`config.mk`:
```
export PLATFORM = ihp-sg13g2
export DESIGN_NAME = aes_round_sequencer
export DESIGN_NICKNAME = d
export VERILOG_FILES = /design/src/rtl/aes_round_sequencer.sv
export SDC_FILE = /design/constraint.sdc
export NUM_CORES = 1
export LEC_CHECK = 0
export ABC_AREA = 1
export ABC_CLOCK_PERIOD_IN_PS = 1700
export BUFFER_PORTS_ARGS = -buffer_cell sg13g2_buf_2
export CORE_AREA = 20 20 83 86
export CTS_BUF_LIST = sg13g2_buf_4
export CTS_CLUSTER_DIAMETER = 80
export DETAILED_ROUTE_END_ITERATION = 7
export DIE_AREA = 0 0 103 106
export PLACE_DENSITY = 0.67
export SLEW_MARGIN = 20
export SYNTH_ARGS = -nofsm -noshare
export SYNTH_HDL_FRONTEND = slang
export SYNTH_SLANG_ARGS = --single-unit
```
`constraint.sdc`:
```
create_clock -name clk -period 1.7 [get_ports clk]
set_input_delay 0.34 -clock clk [delete_from_list [all_inputs] [get_ports clk]]
set_output_delay 0.34 -clock clk [all_outputs]
set_load 0.005 [all_outputs]
```
`src/rtl/aes_round_sequencer.sv`:
```
// Round-level sequencer for the AES round datapath. It requests round keys by index,
// stalls on key_valid, strobes each round, and aborts when the key generator stops responding.
module aes_round_sequencer #(
  parameter int NR      = 10,
  parameter int TIMEOUT = 16
) (
  input  logic       clk,
  input  logic       rst,
  input  logic       aes_enable,
  input  logic       opt_mode,
  input  logic       key_valid,
  output logic       state_load,
  output logic       round_en,
  output logic       final_round,
  output logic       inv,
  output logic [3:0] key_idx,
  output logic [3:0] round_ct,
  output logic       busy,
  output logic       enc_done,
  output logic       key_timeout
);

  typedef enum logic [2:0] {IDLE, PRE, ROUND, FINAL, DONE, ABORT} state_t;

  localparam logic [3:0] NR_IDX    = 4'(NR);
  localparam logic [7:0] STALL_MAX = 8'(TIMEOUT - 1);

  state_t     state, state_nxt;
  logic [3:0] round_nxt;
  logic       inv_nxt;
  logic [7:0] stall_ct, stall_nxt;

  always_ff @(posedge clk or posedge rst) begin
    if (rst) begin
      state    <= IDLE;
      round_ct <= '0;
      inv      <= 1'b0;
      stall_ct <= '0;
    end else begin
      state    <= state_nxt;
      round_ct <= round_nxt;
      inv      <= inv_nxt;
      stall_ct <= stall_nxt;
    end
  end

  always_comb begin
    state_nxt   = state;
    round_nxt   = round_ct;
    inv_nxt     = inv;
    stall_nxt   = stall_ct;
    state_load  = 1'b0;
    round_en    = 1'b0;
    final_round = 1'b0;
    key_idx     = '0;

    // Stall accounting shared by every key-consuming state; a strobe below overrides it.
    if (state == PRE || state == ROUND || state == FINAL) begin
      if (!key_valid) begin
        if (stall_ct == STALL_MAX) state_nxt = ABORT;
        else                       stall_nxt = stall_ct + 8'd1;
      end else begin
        stall_nxt = '0;
      end
    end

    case (state)
      IDLE: begin
        if (aes_enable) begin
          inv_nxt   = opt_mode;
          round_nxt = '0;
          stall_nxt = '0;
          state_nxt = PRE;
        end
      end
      PRE: begin
        key_idx = inv ? NR_IDX : 4'd0;
        if (key_valid) begin
          state_load = 1'b1;
          round_nxt  = 4'd1;
          state_nxt  = ROUND;
        end
      end
      ROUND: begin
        key_idx = inv ? (NR_IDX - round_ct) : round_ct;
        if (key_valid) begin
          round_en  = 1'b1;
          round_nxt = round_ct + 4'd1;
          if (round_ct == NR_IDX - 4'd1) state_nxt = FINAL;
        end
      end
      FINAL: begin
        key_idx = inv ? 4'd0 : NR_IDX;
        if (key_valid) begin
          round_en    = 1'b1;
          final_round = 1'b1;
          state_nxt   = DONE;
        end
      end
      DONE, ABORT: begin
        round_nxt = '0;
        state_nxt = IDLE;
      end
      default: state_nxt = IDLE;
    endcase
  end

  assign busy        = (state != IDLE);
  assign enc_done    = (state == DONE);
  assign key_timeout = (state == ABORT);

endmodule

```
==> metrics.md <==
| Metric | Value |
|---|---|
| Global routing Metal4 resource utilization | `0` |
| Nets | `161` |
| Input/output buffers | `19` |
| I/O pins | `20` |
| Initial Util | `0.463` |
| CTS Hold Bufs | `0` |
| Pin count of the biggest net entering global routing | `9` |
| Worst slew pin tran | `0.276 ns` |
| Critical Path Source | `state[2]` |
| Largest area contributor in the netlist | `dfrbpq_1` |
| Cell with the most instances after synthesis | `nand2_1` |
| GR peak layer | `Metal2` |
| Run status | `finished clean` |
| Antenna violations before repair | `0` |
| CP arrival | `1.12 ns` |
| Total gr overflow | `0` |
| Clock Sinks | `16` |
| Core area | `0.00377 mm2` |
| DR DRC count | `0` |
| Leakage | `0.116 uW` |
| # Taps | `0` |
| Worst setup EP type | `output pin` |
| All-Layer GR Usage | `0.0459` |
| Post-Syn Area | `0.00175 mm2` |
| # diodes | `0` |
| Worst min path class | `register to register` |
| Final-report setup violation count | `0` |
| Global-route wire length before repair | `5280 um` |
| Fmax | `685 MHz` |
| Sequential fraction of the synthesis area | `0.449` |
| Drt total wl | `3190 um` |
| DRT Pass-1 Iters | `4` |
| Initial DRC Count | `59` |
| Worst Skew | `0.00310 ns` |
| Metal4 wire len | `24 um` |
| Worst Setup Start Kind | `register` |
| Max rail drop VDD | `8040 uV` |
| Post-CTS setup buffers | `0` |
| Clk pin slew, worst setup/hold paths | `0.04 ns` |
| Largest cells by area after synthesis | `dfrbpq_1 45%, o21ai_1 8.8%, nand2_1 8.7%` |
| # rows | `16` |
| Worst Path Class, Setup | `register to output pin` |
| Yosys top cell area share | `0.449` |
| WL/cell | `20.7 um` |
| RSZ-0062 raised after global routing | `no` |
| Max-cap violations | `0` |
| ANT nets after route | `0` |
| Latest clock arrival within the worst-skew pair | `0.18 ns` |
| Final hold viol count | `0` |
| Final Cycle Share | `0.859` |
| Synth Instances | `128` |
| Setup crit end | `key_idx[3]` |
| Most used DFF post-synth | `dfrbpq_1` |
| Worst R2R Start | `state[1]` |
| Crit-path max FO | `6` |
| Average size of a mapped cell | `13.7 um2` |
| R2R Setup Slk | `0.51 ns` |
| Die Ht | `106 um` |
| Metal2 GRT Util | `0.119` |
| Cts repair resizes | `0` |
| Max-fanout violation count | `0` |
| Minimum clock period | `1.46 ns` |
| Via density | `5.69` |
| Vias in the first global route | `908` |
| Clock buffer depth | `2` |
| Htree depth | `2` |
| Die area | `0.0109 mm2` |
| Area growth, synth to finish | `13.9%` |
| Synth unique cells | `20` |
| Root buffer cell | `buf_4` |
| WL Metal2 | `1780 um` |
| Metal3 routed WL | `1390 um` |
| Yosys warning count | `1` |
| RR Endpoint | `state[0]` |
| Reg2reg path depth | `7` |
| Number of CTS-inserted buffers | `5` |
| Vias post-DR | `877` |
| DIE WIDTH | `103 um` |
| RD Place Congestion | `0.547` |
| TritonCTS clock tree | `done` |
| Layout Utilization | `0.527` |
| Max Transition Viols Final | `0` |
| Worst rel slew slack | `0.890` |
| Post-synth top cells | `21 x nand2_1, 19 x inv_1, 17 x o21ai_1` |
| Syn nets | `133` |
| P per Cell Area | `662 mW/mm2` |
| FF+latch count, synth | `16` |
| Share of cells above drive strength 1 | `0.182` |
| Metal3 GRT Util | `0.0718` |
| HPWL Detailed | `2510 um` |
| Setup TNS | `0 ns` |
| Crit path required time | `1.36 ns` |
## layer usage
| metal | part of all wire | vias up |
|---|---|---|
| Metal4 | 0.0075 | 0 |
| Metal3 | 0.44 | 6 |
| Metal5 | 0 | - |
| Metal1 | - | 487 |
| Metal2 | 0.56 | 384 |
## cells in the final DEF, fill, tap and decap left out
master and instances:
xnor2_1 3, nor2b_1 1, nand3_1 8, nand4_1 3, a21oi_1 9, and3_1 1
nor2_1 7, nor2_2 2, o21ai_1 17, nand2_1 21, dfrbpq_1 16, buf_1 3
a22oi_1 1, nand2b_1 4, buf_4 5, nor3_2 1, buf_2 19, xor2_1 3
and2_1 1, inv_2 1, inv_1 19, nor3_1 9
## metrics by stage
step | hold WS, ns | std cells | worst slack (ns) | area (um2) | total power [uW]
after global routing | 0.328 | 154 | 0.138 | 1990 | 1410
final | 0.297 | 154 | 0.239 | 1990 | 1320
after floorplan | 0.267 | 128 | 0.685 | 1750 | 980
after CTS | 0.299 | 154 | 0.256 | 1990 | 1320
after global placement | 0.286 | 149 | 0.453 | 1920 | 1130
after detailed placement | 0.288 | 149 | 0.464 | 1920 | 1130
## sequential cells by signal, indices dropped and copies added, names as in the netlist
name,count
stall_ct,8
inv,1
state,3
round_ct,4
## area by class of cell
type | instances | area (um2)
repair buffers | 22 | 194
fillers | 239 | 1780
inverters | 20 | 111
clock buffers | 5 | 72.6
multi-input cells | 91 | 829
flip-flops and latches | 16 | 784
## worst max-delay path, stage by stage, from the launching register on
cell and delay (ns):
dfrbpq_1 0.24, nor2_2 0.12, nand2_1 0.15, inv_1 0.16
nand2_1 0.08, o21ai_1 0.09, buf_2 0.09
## logic make-up (layout without fill, tap and decap cells)
| kind of cell | count (synthesis) | after routing | synth area share |
|---|---|---|---|
| simple gates | 58 | 58 | 0.283 |
| compound gates | 27 | 27 | 0.141 |
| buf+inv | 21 | 47 | 0.0768 |
| flops | 16 | 16 | 0.449 |
| xor+xnor | 6 | 6 | 0.0498 |
## where the power goes
| group | internal, uW | switching, uW | total, uW |
|---|---|---|---|
| Sequential | 623 | 66.4 | 689 |
| Clock | 108 | 82.5 | 190 |
| Combinational | 173 | 265 | 437 |
| Total | 903 | 413 | 1320 |
## worst min path at each step
stage                        endpoint         from  cells after the start  slack (ns)
after floorplan           stall_ct[4]  stall_ct[4]                      2        0.27
after global placement    stall_ct[4]  stall_ct[4]                      2        0.29
after detailed placement  stall_ct[4]  stall_ct[4]                      2        0.29
after CTS                 stall_ct[4]  stall_ct[4]                      2        0.30
after global routing      stall_ct[4]  stall_ct[4]                      2        0.33
final                     stall_ct[4]  stall_ct[4]                      2        0.30
Power figures use the tool's default switching activity.
